==> config.mk <==
export PLATFORM = ihp-sg13g2
export DESIGN_NAME = axi_lite_slave_regs
export DESIGN_NICKNAME = d
export VERILOG_FILES = /design/src/rtl/axi_lite_slave_regs.sv
export SDC_FILE = /design/constraint.sdc
export NUM_CORES = 1
export LEC_CHECK = 0
export BUFFER_PORTS_ARGS = -buffer_cell sg13g2_buf_2
export CORE_MARGIN = 25
export CORE_UTILIZATION = 55
export CTS_CLUSTER_SIZE = 6
export DETAILED_ROUTE_END_ITERATION = 7
export GPL_TIMING_DRIVEN = 0
export PLACE_DENSITY = 0.84
export SKIP_LAST_GASP = 1
export SLEW_MARGIN = 20
export SYNTH_ARGS = -nofsm -noshare
export SYNTH_HDL_FRONTEND = slang
export SYNTH_SLANG_ARGS = --single-unit
==> constraint.sdc <==
create_clock -name aclk -period 2.1 [get_ports aclk]
set_clock_uncertainty 0.2 [all_clocks]
set_input_delay 0.21 -clock aclk [delete_from_list [all_inputs] [get_ports aclk]]
set_output_delay 0.21 -clock aclk [all_outputs]
set_load 0.05 [all_outputs]
==> src/rtl/axi_lite_slave_regs.sv <==
// AXI4-Lite slave with a 32-byte register window.
// Registers 0..6 are read/write with byte strobes.
// Register 7 is a read-only ID constant.
// The write and read channels run independently, with one transaction outstanding on each.
//
// Write FSM
//   state   | meaning
//   W_IDLE  | accepting AW and W in any order; capture flags track which ones have arrived
//   W_WRITE | single cycle; commits the strobed bytes on a hit to index 0..6
//   W_RESP  | bvalid high with bresp held until bready
//
// Read FSM
//   state   | meaning
//   R_IDLE  | arready high; an AR handshake loads rdata/rresp
//   R_DATA  | rvalid high with rdata/rresp held until rready
module axi_lite_slave_regs #(
  parameter logic [31:0] BASE_ADDR = 32'h4000_0000,
  parameter logic [31:0] ID_VALUE  = 32'h5249_5343
) (
  input  logic         aclk,
  input  logic         areset_n,
  input  logic [31:0]  awaddr,
  input  logic         awvalid,
  output logic         awready,
  input  logic [31:0]  wdata,
  input  logic [3:0]   wstrb,
  input  logic         wvalid,
  output logic         wready,
  output logic [1:0]   bresp,
  output logic         bvalid,
  input  logic         bready,
  input  logic [31:0]  araddr,
  input  logic         arvalid,
  output logic         arready,
  output logic [31:0]  rdata,
  output logic [1:0]   rresp,
  output logic         rvalid,
  input  logic         rready,
  output logic [255:0] o_regs
);

  localparam logic [1:0] RESP_OKAY   = 2'b00;
  localparam logic [1:0] RESP_SLVERR = 2'b10;

  typedef enum logic [1:0] {W_IDLE, W_WRITE, W_RESP} w_state_t;
  typedef enum logic {R_IDLE, R_DATA} r_state_t;

  w_state_t    w_state, w_state_n;
  r_state_t    r_state, r_state_n;

  logic        live;
  logic        aw_cap, aw_cap_n;
  logic        w_cap, w_cap_n;
  logic [29:0] awaddr_q;
  logic [31:0] wdata_q;
  logic [3:0]  wstrb_q;
  logic [31:0] regs [0:6];
  logic [1:0]  bresp_q;

  logic        aw_hs, w_hs, ar_hs;
  logic        commit;
  logic        w_hit;
  logic [2:0]  w_idx;
  logic        r_hit;
  logic [2:0]  r_idx;
  logic [31:0] rd_val;

  // Address bits [1:0] carry no meaning for word-wide registers.
  logic        unused_addr_bits;
  assign unused_addr_bits = ^{awaddr[1:0], araddr[1:0]};

  // Ready outputs are held low until the first clock edge after reset is released.
  always_ff @(posedge aclk or negedge areset_n) begin
    if (!areset_n) live <= 1'b0;
    else           live <= 1'b1;
  end

  // Handshake readies and the write-address decode.
  always_comb begin
    awready = live && (w_state == W_IDLE) && !aw_cap;
    wready  = live && (w_state == W_IDLE) && !w_cap;
    arready = live && (r_state == R_IDLE);
    aw_hs   = awvalid && awready;
    w_hs    = wvalid && wready;
    ar_hs   = arvalid && arready;
    w_idx   = awaddr_q[2:0];
    w_hit   = (awaddr_q[29:3] == BASE_ADDR[31:5]) && (w_idx != 3'd7);
    r_idx   = araddr[4:2];
    r_hit   = (araddr[31:5] == BASE_ADDR[31:5]);
  end

  // Write FSM: next state and capture flags.
  always_comb begin
    w_state_n = w_state;
    aw_cap_n  = aw_cap;
    w_cap_n   = w_cap;
    commit    = 1'b0;
    case (w_state)
      W_IDLE: begin
        aw_cap_n = aw_cap | aw_hs;
        w_cap_n  = w_cap | w_hs;
        if (aw_cap_n && w_cap_n) w_state_n = W_WRITE;
      end
      W_WRITE: begin
        commit    = 1'b1;
        w_state_n = W_RESP;
      end
      W_RESP: begin
        if (bready) begin
          w_state_n = W_IDLE;
          aw_cap_n  = 1'b0;
          w_cap_n   = 1'b0;
        end
      end
      default: begin
        w_state_n = W_IDLE;
        aw_cap_n  = 1'b0;
        w_cap_n   = 1'b0;
      end
    endcase
  end

  // Write FSM state and capture-flag registers.
  always_ff @(posedge aclk or negedge areset_n) begin
    if (!areset_n) begin
      w_state <= W_IDLE;
      aw_cap  <= 1'b0;
      w_cap   <= 1'b0;
    end else begin
      w_state <= w_state_n;
      aw_cap  <= aw_cap_n;
      w_cap   <= w_cap_n;
    end
  end

  // Hold the captured address and data until the write commits.
  always_ff @(posedge aclk or negedge areset_n) begin
    if (!areset_n) begin
      awaddr_q <= '0;
      wdata_q  <= '0;
      wstrb_q  <= '0;
    end else begin
      if (aw_hs) awaddr_q <= awaddr[31:2];
      if (w_hs) begin
        wdata_q <= wdata;
        wstrb_q <= wstrb;
      end
    end
  end

  // Register file: the strobed byte lanes are written in the W_WRITE cycle.
  always_ff @(posedge aclk or negedge areset_n) begin
    if (!areset_n) begin
      for (int n = 0; n < 7; n++) regs[n] <= '0;
    end else if (commit && w_hit) begin
      for (int n = 0; n < 7; n++) begin
        if (w_idx == 3'(n)) begin
          for (int k = 0; k < 4; k++) begin
            if (wstrb_q[k]) regs[n][8*k +: 8] <= wdata_q[8*k +: 8];
          end
        end
      end
    end
  end

  // Write response code, fixed at commit and held through W_RESP.
  always_ff @(posedge aclk or negedge areset_n) begin
    if (!areset_n)   bresp_q <= RESP_OKAY;
    else if (commit) bresp_q <= w_hit ? RESP_OKAY : RESP_SLVERR;
  end

  assign bvalid = (w_state == W_RESP);
  assign bresp  = bresp_q;

  // Read mux; index 7 returns the ID constant.
  always_comb begin
    rd_val = ID_VALUE;
    for (int n = 0; n < 7; n++) begin
      if (r_idx == 3'(n)) rd_val = regs[n];
    end
  end

  // Read FSM: next state.
  always_comb begin
    r_state_n = r_state;
    case (r_state)
      R_IDLE:  if (ar_hs) r_state_n = R_DATA;
      R_DATA:  if (rready) r_state_n = R_IDLE;
      default: r_state_n = R_IDLE;
    endcase
  end

  // Read FSM state register.
  always_ff @(posedge aclk or negedge areset_n) begin
    if (!areset_n) r_state <= R_IDLE;
    else           r_state <= r_state_n;
  end

  // Read data and response.
  // Because regs is read here with non-blocking semantics, a read on the same edge as a commit sees the pre-write value.
  always_ff @(posedge aclk or negedge areset_n) begin
    if (!areset_n) begin
      rdata <= '0;
      rresp <= RESP_OKAY;
    end else if (ar_hs) begin
      rdata <= r_hit ? rd_val : 32'h0;
      rresp <= r_hit ? RESP_OKAY : RESP_SLVERR;
    end
  end

  assign rvalid = (r_state == R_DATA);

  // Flattened register view for the surrounding logic.
  always_comb begin
    o_regs = '0;
    for (int n = 0; n < 7; n++) o_regs[32*n +: 32] = regs[n];
    o_regs[255:224] = ID_VALUE;
  end

endmodule
== Word level (Yosys, flattened, before mapping) ==
Index checks and enable logic that the tools add are counted.
Word-level totals
  bits in registers: 332
  bits of input ports: 107
  output and inout bits: 297
  logic and storage cells: 127
Operators by class
  equality and inequality tests: 19
  mux-type cells: 20
  bitwise gates (word level): 4
  reduce and logical (&&, ||, !) cells: 45
Operators by type and width (count)
  32-bit two-way mux: 8
  3-bit AND reduction: 28
  27-bit by 26-bit == test with 1-bit output, second input constant: 2
  3-bit == test, second input constant: 6
  3-bit by 2-bit == test with 1-bit output, second input constant: 4
  1-bit logical AND: 10
  2-bit two-way mux: 4
  3-bit by 1-bit == test with 1-bit output, second input constant: 2
  3-bit logical NOT: 2
  1-bit case mux with 3 select lines: 2
  2-bit case mux with 3 select lines: 1
  1-bit two-way mux: 4
  2-bit by 1-bit != test with 1-bit output, second input constant: 2
  2-bit AND reduction: 2
  3-bit != test, second input constant: 1
  2-bit by 1-bit == test with 1-bit output, second input constant: 1
  2-bit == test, second input constant: 1
  1-bit logical NOT: 2
  2-bit logical NOT: 1
  1-bit NOT: 2
  1-bit OR: 2
  1-bit case mux with 2 select lines: 1

== Longest topological paths before layout ==
Gate-level depths: netlist of run 1.
  depth in word-level cells: 9
  gate-level depth with buffers: 8
  gate-level depth less buffers: 5

== Worst setup path after synthesis of run 1 ==
Ideal clock, no wire load.
  path type: reg2reg
  start point: register r_state (netlist: rvalid)
  end point: register rdata[3]
  setup time: 0.129 ns
  arrival: 1.434 ns
  data required time: 1.771 ns
  path slack: 0.338 ns
  cell stages (with the launch flop): 9
  clock period less this slack: 1.762 ns
  cells stage by stage: dfrbpq_1 -> nor2b_1 -> nand2_1 -> buf_2 -> nor4_1 -> nand4_1 -> buf_2 -> buf_4 -> o21ai_1
Between the ends
  word-level cells in the longest chain between the ends: 3
RTL lines
  start, declared: RTL line 49  | r_state_t r_state, r_state_n;
  start signal, assigned: RTL line 196  | else r_state <= r_state_n;
  1-bit NOT
  1-bit logical AND: RTL line 82  | arready = live && (r_state == R_IDLE);
  via arready: RTL line 34  | output logic arready,
  1-bit logical AND: RTL line 85  | ar_hs = arvalid && arready;
  end signal, assigned: RTL line 206  | rdata <= r_hit ? rd_val : 32'h0;
  end, declared: RTL line 35  | output logic [31:0] rdata,
The timed path passes the listed nets, and every way through them passes these cells.
A chain may end at the register's enable or synchronous reset.

== Worst setup path in the final report of run 1 ==
  start point: input araddr[4]
  end point: register rdata[11]
Between the ends
  word-level cells in the longest chain between the ends: 9
  elaborated cells between the ends (all ways): 15
RTL lines
  start, declared: RTL line 32  | input logic [31:0] araddr,
  3-bit logical NOT: RTL line 179  | if (r_idx == 3'(n)) rd_val = regs[n];
  32-bit two-way mux (6 in series): RTL line 179
  32-bit two-way mux *: RTL line 179
  32-bit two-way mux *: RTL line 206
Mark *: on every way between the ends. The rest lies on a longest branch, timed or not.

==> summary.txt, run 1 <==
Post-synthesis cell type count: 29
Seq/Total Area, Yosys: 0.596
Die height: 272 um
Setup Viol. Count Final: 0
Area Growth Syn to Fin: 30.1%
Synthesized area: 27100 um^2
Crit path time final: 2090 ps
Die X: 272 um
Tap Cells: 0
Gr ovfl total: 0
Clock Latency Late Sink: 340 ps
Largest net degree at the start of global routing: 9
Post-Synthesis Cells: 1151
Worst Path Max Fanout: 8
Reg2reg end: o_regs[132]
Cell mode on critical path: buf_2
Yosys warns: 1
Leak: 1140 nW
Final hold vios: 0
Diodes inserted: 0
Area leader, netlist: dfrbpq_1
Crit path capture type: register
RD Place Congestion: 0.600
Std cell rows: 58
Slew HR: 0.780
Initial Utilization: 0.559
Total Neg Setup Slack: 0 ps
Area taken by multi-input logic gates: 9440 um^2
Vias: 12100
IO buf count: 362
RSZ-0062 raised after global routing: false
Crit Path Class: in -> reg
Max-Cap Viols: 0
First-pass GRT wire length: 113000 um
Via-to-Cell Ratio: 6.79
DIE AREA: 74000 um^2
Pwr/cell area: 508 nW/um^2
Total Nets Final: 1891
Final period util: 0.998
Initial DRT Pass Iterations: 4
Syn_area_per_cell: 23.6 um^2
Final HPWL from detailed placement: 62700 um
WL/cell: 46.8 um
Run status: finished clean
Remaining antenna violation count: 0
Worst setup path startpoint: araddr[4]
Area taken by flip-flops and latches: 16200 um^2
Placed Area: 31400 um^2
Worst vdd ir: 6.40 mV
Slowest CP cell: buf_1
Drc violations: 0
IO Pins: 404
Clock-pin slew on the worst setup and hold paths: 20 ps
Design area: 35300 um^2
Post-route core utilization: 0.728
Drt first-iter violations: 955
Number of synthesized register bits: 330
Worst R2R Setup Slack: 100 ps
Placed Cells: 1645
Critical Path End: rdata[11]
Worst Max-Slew Pin Slew: 553 ps
Slowest cell delay on critical path: 360 ps
H-tree depth: 3
Post-route insts no fill: 1783
Routed WL: 83500 um
CTS root buf: buf_8
GR Util All Layers: 0.143
Pins over their fanout limit: 0
CP arrival: 2100 ps
Worst path cell trace: buf_2 > buf_1 > buf_2 > buf_2 > buf_2 > buf_1 > nand3_1 > a21oi_1 > nor3_1 > o21ai_1
Filler Cell Count: 1932
Hold Crit Class: in -> reg
Clock tree from TritonCTS: done
R2R Path Start: awaddr_q[7]
Bufs on Longest Clock Path: 3
Clock sink total: 330
Startpoint types: input port
Max Slew Vio Count: 0
Top area cells in the synthesized netlist: dfrbpq_1 (60%), mux2_1 (21%), mux4_1 (3.1%)
Share of the synthesized area in the top cell type: 0.596
Share of post-route cells with drive strength above 1: 0.278
Initial antenna violation count: 0
CTS Buf Count: 64
Core box area: 48500 um^2
Max Freq: 0.477 GHz
Vias in the first global route: 12081
Worst r2r path cells: 10
CP required: 2100 ps
[state kept, by name (all words and copies together), names as in the netlist]
name	count
bresp	1
wstrb_q	4
rresp	1
live	1
awaddr_q	30
rdata	32
w_cap	1
o_regs	224
aw_cap	1
wdata_q	32
w_state	2
rvalid	1
[layout by cell type, fill, tap and decap left out]
master,netlist,final
a21o_1,1,1
a21oi_1,41,41
a221oi_1,3,3
a22oi_1,37,37
and2_1,14,14
and4_1,1,1
buf_1,92,187
buf_16,1,57
buf_2,26,394
buf_4,28,28
buf_8,2,11
dfrbpq_1,330,330
dlygate4sd3_1,0,71
inv_1,20,20
mux2_1,313,313
mux4_1,22,22
nand2_1,53,53
nand2b_1,8,8
nand3_1,25,25
nand4_1,17,17
nor2_1,22,22
nor2b_1,29,29
nor3_1,4,4
nor3_2,2,2
nor4_1,12,12
nor4_2,3,3
o21ai_1,38,38
or2_1,5,5
tiehi,1,14
tielo,1,21
[cell families after synthesis]
logic type | share of synthesized area
multiplexers | 0.240
flip-flops | 0.596
AND/OR/NAND/NOR | 0.0643
buffers and inverters | 0.0557
AO/OA/AOI/OAI | 0.0433
other | 0.000535
[power breakdown]
group	internal [mW]	switching (mW)	total (mW)
clock	4.15	2.02	6.17
sequential	9.44	0.197	9.64
combinational	0.874	1.25	2.12
total	14.5	3.46	17.9
[critical path: cells and delay by family]
| family | cells | cell delay (ps) |
|---|---|---|
| AND/OR/NAND/NOR | 2 | 220 |
| AO/OA/AOI/OAI | 2 | 190 |
| buffers and inverters | 6 | 1450 |
[cells in the mapped netlist]
cell and count:
or2_1 5, mux4_1 22, tielo 1, nor4_2 3, buf_4 28, dfrbpq_1 330
buf_2 26, a22oi_1 37, nand3_1 25, buf_16 1, o21ai_1 38, nand4_1 17
nor3_2 2, nand2b_1 8, nor3_1 4, nor2b_1 29, nand2_1 53, a21oi_1 41
tiehi 1, nor4_1 12, inv_1 20, and2_1 14, buf_1 92, buf_8 2
nor2_1 22, a221oi_1 3, and4_1 1, a21o_1 1, mux2_1 313
[per-layer routing]
metal	routed length, um	up-vias	GRT usage
Metal1	-	5567	-
Metal2	41300	5979	0.353
Metal3	36300	539	0.219
Metal4	5510	15	0.0131
Metal5	366	-	0.00197
[what timing repair did]
action	CTS	global route
setup buffers	1	1
hold buffers	71	0
cloned	0	0
hold endpoints to repair	71	0
endpoints found under the setup margin	64	67
resized for setup	2	4
pin swaps	1	1
[layout make-up]
type,instances,share of cell area
Clock buffer,65,0.0780
Inverter,20,0.00308
Multi-Input combinational cell,650,0.267
Timing Repair Buffer,534,0.147
Tie cell,35,0.00719
Sequential cell,330,0.458
Buffer,149,0.0397
[worst min path at each step]
stage	from	end	slack (ps)	depth (start not counted)
after global routing	araddr[9]	rdata[31]	50	5
final	araddr[9]	rdata[1]	50	5
after floorplan	rready	rvalid	80	1
after detailed placement	rdata[6]	rdata[6]	80	2
after CTS	awvalid	aw_cap	10	4
after global placement	rdata[1]	rdata[1]	70	2
[stage by stage]
step | setup slack, ps | hold slack (ps) | total power, mW
global placement | -2410 | 71.8 | 11.5
detailed placement | -501 | 77.8 | 11.6
floorplan | 338 | 83.8 | 10.9
finish | 5.18 | 51.7 | 17.9
global route | 4.32 | 46.6 | 18.3
CTS | 45.0 | 11.2 | 17.8
(Power assumes the default switching activity.)
==> run 2, diff against run 1 <==
Clock period 2.1 ns to 2.64 ns, I/O delays scaled along.
==> run 2 against run 1 <==
Compared with the run above: non-clock buffer count is 3 lower; core utilization is 0.086 points lower; global-route usage hardly changed; critical path type unchanged; total power is 21% lower; first-iteration DRC count is 1.6% higher; count of clock-buffer cells in the layout stayed put; sequential cell count stayed put; via count is 0.67% higher; setup slack better by 300 ps; cell area is 0.12% lower; worst hold slack better by 31 ps.
==> summary.txt, run 2 (synthesis results as in run 1) <==
Slowest CP cell: buf_1
GR Util Metal4: 0.0118
Hold Crit Class: reg -> reg
Gr ovfl total: 0
Clock sink total: 330
Placement Setup Slack: -14.7 ps
Int Power: 11.5 mW
Commonest cells after routing, fill and taps aside: buf_2 (388), dfrbpq_1 (330), mux2_1 (313)
Slew HR: 0.764
Drt first-iter violations: 970
Crit Path Class: in -> reg
Worst vdd ir: 5.08 mV
CP required: 2640 ps
Post-CTS sizing: 0
CP arrival: 2330 ps
WL/cell: 46.9 um
Sw Share: 0.193
GR Util Metal2: 0.354
Clock tree from TritonCTS: done
Largest net degree at the start of global routing: 9
Initial DRT Pass Iterations: 4
Crit path time final: 2330 ps
Final hold vios: 0
RSZ-0062 raised after global routing: false
GR Util All Layers: 0.143
Logic pwr share: 0.118
IO Pins: 404
Worst Max-Slew Pin Slew: 592 ps
Commonest non-fill, non-tap cell in the layout: buf_2
Filler Cell Count: 1939
Via-to-Cell Ratio: 6.84
Die X: 272 um
CTS Buf Count: 64
GRT Metal3 Usage: 0.219
H-tree depth: 3
Area taken by multi-input logic gates: 9440 um^2
Max Slew Vio Count: 0
Clock network fraction of design power: 0.344
Final period util: 0.884
IO buf count: 362
Clock Latency Late Sink: 340 ps
Run status: finished clean
Drc violations: 0
Max-Cap Viols: 0
Total Neg Setup Slack: 0 ps
Setup Viol. Count Final: 0
Core box area: 48500 um^2
Tap Cells: 0
Total Nets Final: 1888
Vias: 12181
Max reg flops: 224
Startpoint types: input port
DIE AREA: 74000 um^2
Max Freq: 0.428 GHz
Initial antenna violation count: 0
Area Growth Syn to Fin: 30.0%
Crit path capture type: register
Initial Utilization: 0.559
Pwr/cell area: 404 nW/um^2
Routed WL: 83500 um
P_sw: 2.75 mW
Busiest grt layer: Metal2
Worst path cell trace: buf_2 > buf_1 > buf_2 > buf_1 > buf_2 > buf_1 > mux4_1 > o21ai_1 > o21ai_1
CTS root buf: buf_8
Worst Path Max Fanout: 8
Diodes inserted: 0
Clock-pin slew on the worst setup and hold paths: 20 ps
Remaining antenna violation count: 0
Pins over their fanout limit: 0
Die height: 272 um
Bufs on Longest Clock Path: 3
Share of post-route cells with drive strength above 1: 0.275
Post-route insts no fill: 1780
Slowest cell delay on critical path: 500 ps
Vias in the first global route: 12046
Fin worst setup slack: 306 ps
First-pass GRT wire length: 113000 um
Leak: 1140 nW
Final HPWL from detailed placement: 62700 um
Placed Cells: 1645
Area taken by flip-flops and latches: 16200 um^2
Std cell rows: 58
Sequential share of power: 0.538
RD Place Congestion: 0.600
[run 2: layer usage]
layer,vias to the layer above,wire length [um]
Metal4,9,5740
Metal1,5561,-
Metal2,6009,41100
Metal5,-,246
Metal3,602,36500
[run 2: timing repair]
item,4_1_cts,5_1_grt
setup buffers,0,0
hold buffers,70,0
hold endpoints to repair,71,0
[run 2: per-stage QoR]
stage | total power, mW | utilization | area [um^2] | hold WS (ps)
after floorplan | 8.70 | - | 27400 | 84.7
after global placement | 9.18 | 0.632 | 30700 | 71.8
after detailed placement | 9.26 | 0.647 | 31400 | 77.8
after CTS | 14.2 | 0.727 | 35300 | 15.7
after global routing | 14.5 | 0.727 | 35300 | 60.2
final | 14.3 | 0.727 | 35300 | 82.7
[run 2: path summary, 6_finish.rpt]
check	cells after the start	slack, ps	from	endpoint
max in group asynchronous	6	1140	areset_n	o_regs[48]
min in group asynchronous	3	340	areset_n	wdata_q[25]
worst max register to register	10	430	awaddr_q[7]	o_regs[65]
worst max-delay path	9	310	araddr[4]	rdata[20]
worst min register to register	2	80	rdata[30]	rdata[30]
worst min-delay path	2	80	rdata[30]	rdata[30]
[run 2: final cells by class]
class | instances | share of cell area
inverters | 20 | 0.00309
plain buffers | 149 | 0.0398
flip-flops and latches | 330 | 0.458
repair buffers | 531 | 0.146
multi-input cells | 650 | 0.268
tie cells | 35 | 0.00720
clock buffers | 65 | 0.0780
[run 2: power groups by stage]
stage          Combinational (mW)  Clock [mW]  Sequential (mW)
2_1_floorplan                1.02           0             7.67
3_3_place_gp                 1.42           0             7.76
3_5_place_dp                 1.55           0             7.70
4_1_cts                      1.63        4.87             7.65
5_1_grt                      1.79        5.06             7.70
6_report                     1.68        4.90             7.67
[run 2: critical path, delay by kind of cell]
family | cells | cell delay [ps]
buffers and inverters | 6 | 1660
AO/OA/AOI/OAI | 2 | 180
multiplexers | 1 | 220
==> run 3, diff against run 2 <==
Settings changed: BUFFER_PORTS_ARGS -buffer_cell sg13g2_buf_2 to -buffer_cell sg13g2_buf_4.
==> run 3 against run 2 <==
Compared with the run above: maximum frequency shrank 3.1%; sequential share of layout area fell by 2.5 points; total power up 0.25%; cell area is 5.7% higher; non-clock buffer count rose by 5; die area did not move; critical path type unchanged.
==> summary.txt, run 3 (synthesis results as in run 1) <==
Commonest cells after routing, fill and taps aside: buf_4 (390), dfrbpq_1 (330), mux2_1 (313)
Tap Cells: 0
Initial antenna violation count: 0
Startpoint types: input port
Largest net degree at the start of global routing: 9
CTS root buf: buf_8
Crit path time final: 2410 ps
DIE AREA: 74000 um^2
Worst r2r path cells: 10
Die height: 272 um
Leak: 1090 nW
Commonest non-fill, non-tap cell in the layout: buf_4
Clock Latency Late Sink: 340 ps
Pwr/cell area: 383 nW/um^2
Vias: 11832
Slew HR: 0.772
Total Neg Setup Slack: 0 ps
Gr ovfl total: 0
Clock network fraction of design power: 0.343
Remaining antenna violation count: 0
Design area: 37300 um^2
Share of post-route cells with drive strength above 1: 0.274
Core box area: 48500 um^2
Via-to-Cell Ratio: 6.63
Worst path cell trace: buf_2 > buf_1 > buf_2 > buf_1 > buf_2 > buf_1 > mux4_1 > o21ai_1 > o21ai_1
Hold path depth: 2
Post-route core utilization: 0.768
Max-Cap Viols: 0
First-pass GRT wire length: 114000 um
Sequential share of power: 0.536
Final hold vios: 0
Setup Viol. Count Final: 0
Clock-pin slew on the worst setup and hold paths: 20 ps
Total Nets Final: 1893
Top delay family on crit path: buffers and inverters
IO Pins: 404
Hold Path End: rdata[13]
Worst vdd ir: 6.04 mV
Crit path capture type: register
Initial Utilization: 0.559
IO buf count: 362
Run status: finished clean
Drc violations: 0
Clock sink total: 330
RSZ-0062 raised after global routing: false
Max Freq: 0.415 GHz
Sw Share: 0.192
Std cell rows: 58
Routed WL: 83300 um
Vias in the first global route: 11876
Diodes inserted: 0
H-tree depth: 3
Bufs on Longest Clock Path: 3
Crit Path Class: in -> reg
Slowest CP cell: buf_1
R2R Path Start: awaddr_q[23]
Logic pwr share: 0.121
CTS Buf Count: 64
P_sw: 2.74 mW
Hold Slack: 85.5 ps
Int Power: 11.5 mW
Drt first-iter violations: 767
Worst R2R Setup Slack: 490 ps
CP required: 2630 ps
Pins over their fanout limit: 0
Die X: 272 um
WP buf/inv: 6
Initial DRT Pass Iterations: 5
Max Slew Vio Count: 0
WL/cell: 46.7 um
# Post-CTS Setup Buffers: 0
RD Place Congestion: 0.605
GR Util All Layers: 0.144
Placement Setup Slack: -21.4 ps
Worst Path Max Fanout: 8
Clock tree from TritonCTS: done
Worst Max-Slew Pin Slew: 573 ps
CP arrival: 2400 ps
Max reg flops: 224
Final HPWL from detailed placement: 63000 um
Fin worst setup slack: 231 ps
Slowest cell delay on critical path: 480 ps
Area Growth Syn to Fin: 37.4%
Origin of the worst min-delay path: rdata[13]
Hold Crit Class: reg -> reg
Final period util: 0.912
Reg2reg end: o_regs[73]
Placed Area: 33400 um^2
-- run 3: changes by cell type in the layout (fill, tap and decap cells not counted) --
cell / before / now
buf_2: 388 / 26
buf_4: 28 / 390
buf_1: 191 / 196
-- run 3: worst max-delay path by stage --
stage	from	endpoint	slack, ps	depth (start not counted)
CTS	araddr[4]	rdata[24]	310	9
finish	araddr[4]	rdata[24]	230	9
floorplan	rvalid	rdata[3]	880	8
global placement	areset_n	o_regs[169]	-200	1
global route	araddr[4]	rdata[24]	200	9
detailed placement	araddr[4]	rdata[24]	-20	9
-- run 3: tightest hold or removal path, stage by stage, from the launching register on --
cell      delay [ps]
dfrbpq_1         180
nand2_1           40
o21ai_1           40
-- run 3: power by group through the flow --
stage	clock (mW)	combinational [mW]	sequential (mW)
2_1_floorplan	0	1.02	7.67
3_3_place_gp	0	1.47	7.72
3_5_place_dp	0	1.59	7.70
4_1_cts	4.87	1.67	7.65
5_1_grt	5.06	1.84	7.69
6_report	4.90	1.73	7.66
-- run 3: area by class of cell --
cell class	count	area (um^2)
multi-input cells	650	9440
inverters	20	109
flip-flops and latches	330	16200
clock buffers	65	2750
fillers	1738	11200
plain buffers	149	1400
repair buffers	536	7150
tie cells	35	254
-- run 3: what timing repair did --
item / in CTS / in global routing
hold endpoints to repair: 71 / 0
hold buffers: 70 / 0
endpoints found under the setup margin: 0 / 0
resized for setup: 0 / 0
-- run 3: metal layers --
layer,up-vias,track usage,wire length (um)
Metal2,5778,0.353,41600
Metal4,18,0.0111,4380
Metal5,-,0,155
Metal3,463,0.226,37200
Metal1,5573,-,-
-- run 3: per-stage QoR --
| stage | power (mW) | instances |
|---|---|---|
| after floorplan | 8.70 | 1184 |
| after global placement | 9.19 | 1546 |
| after detailed placement | 9.29 | 1650 |
| after CTS | 14.2 | 1785 |
| after global routing | 14.6 | 1785 |
| final | 14.3 | 1785 |
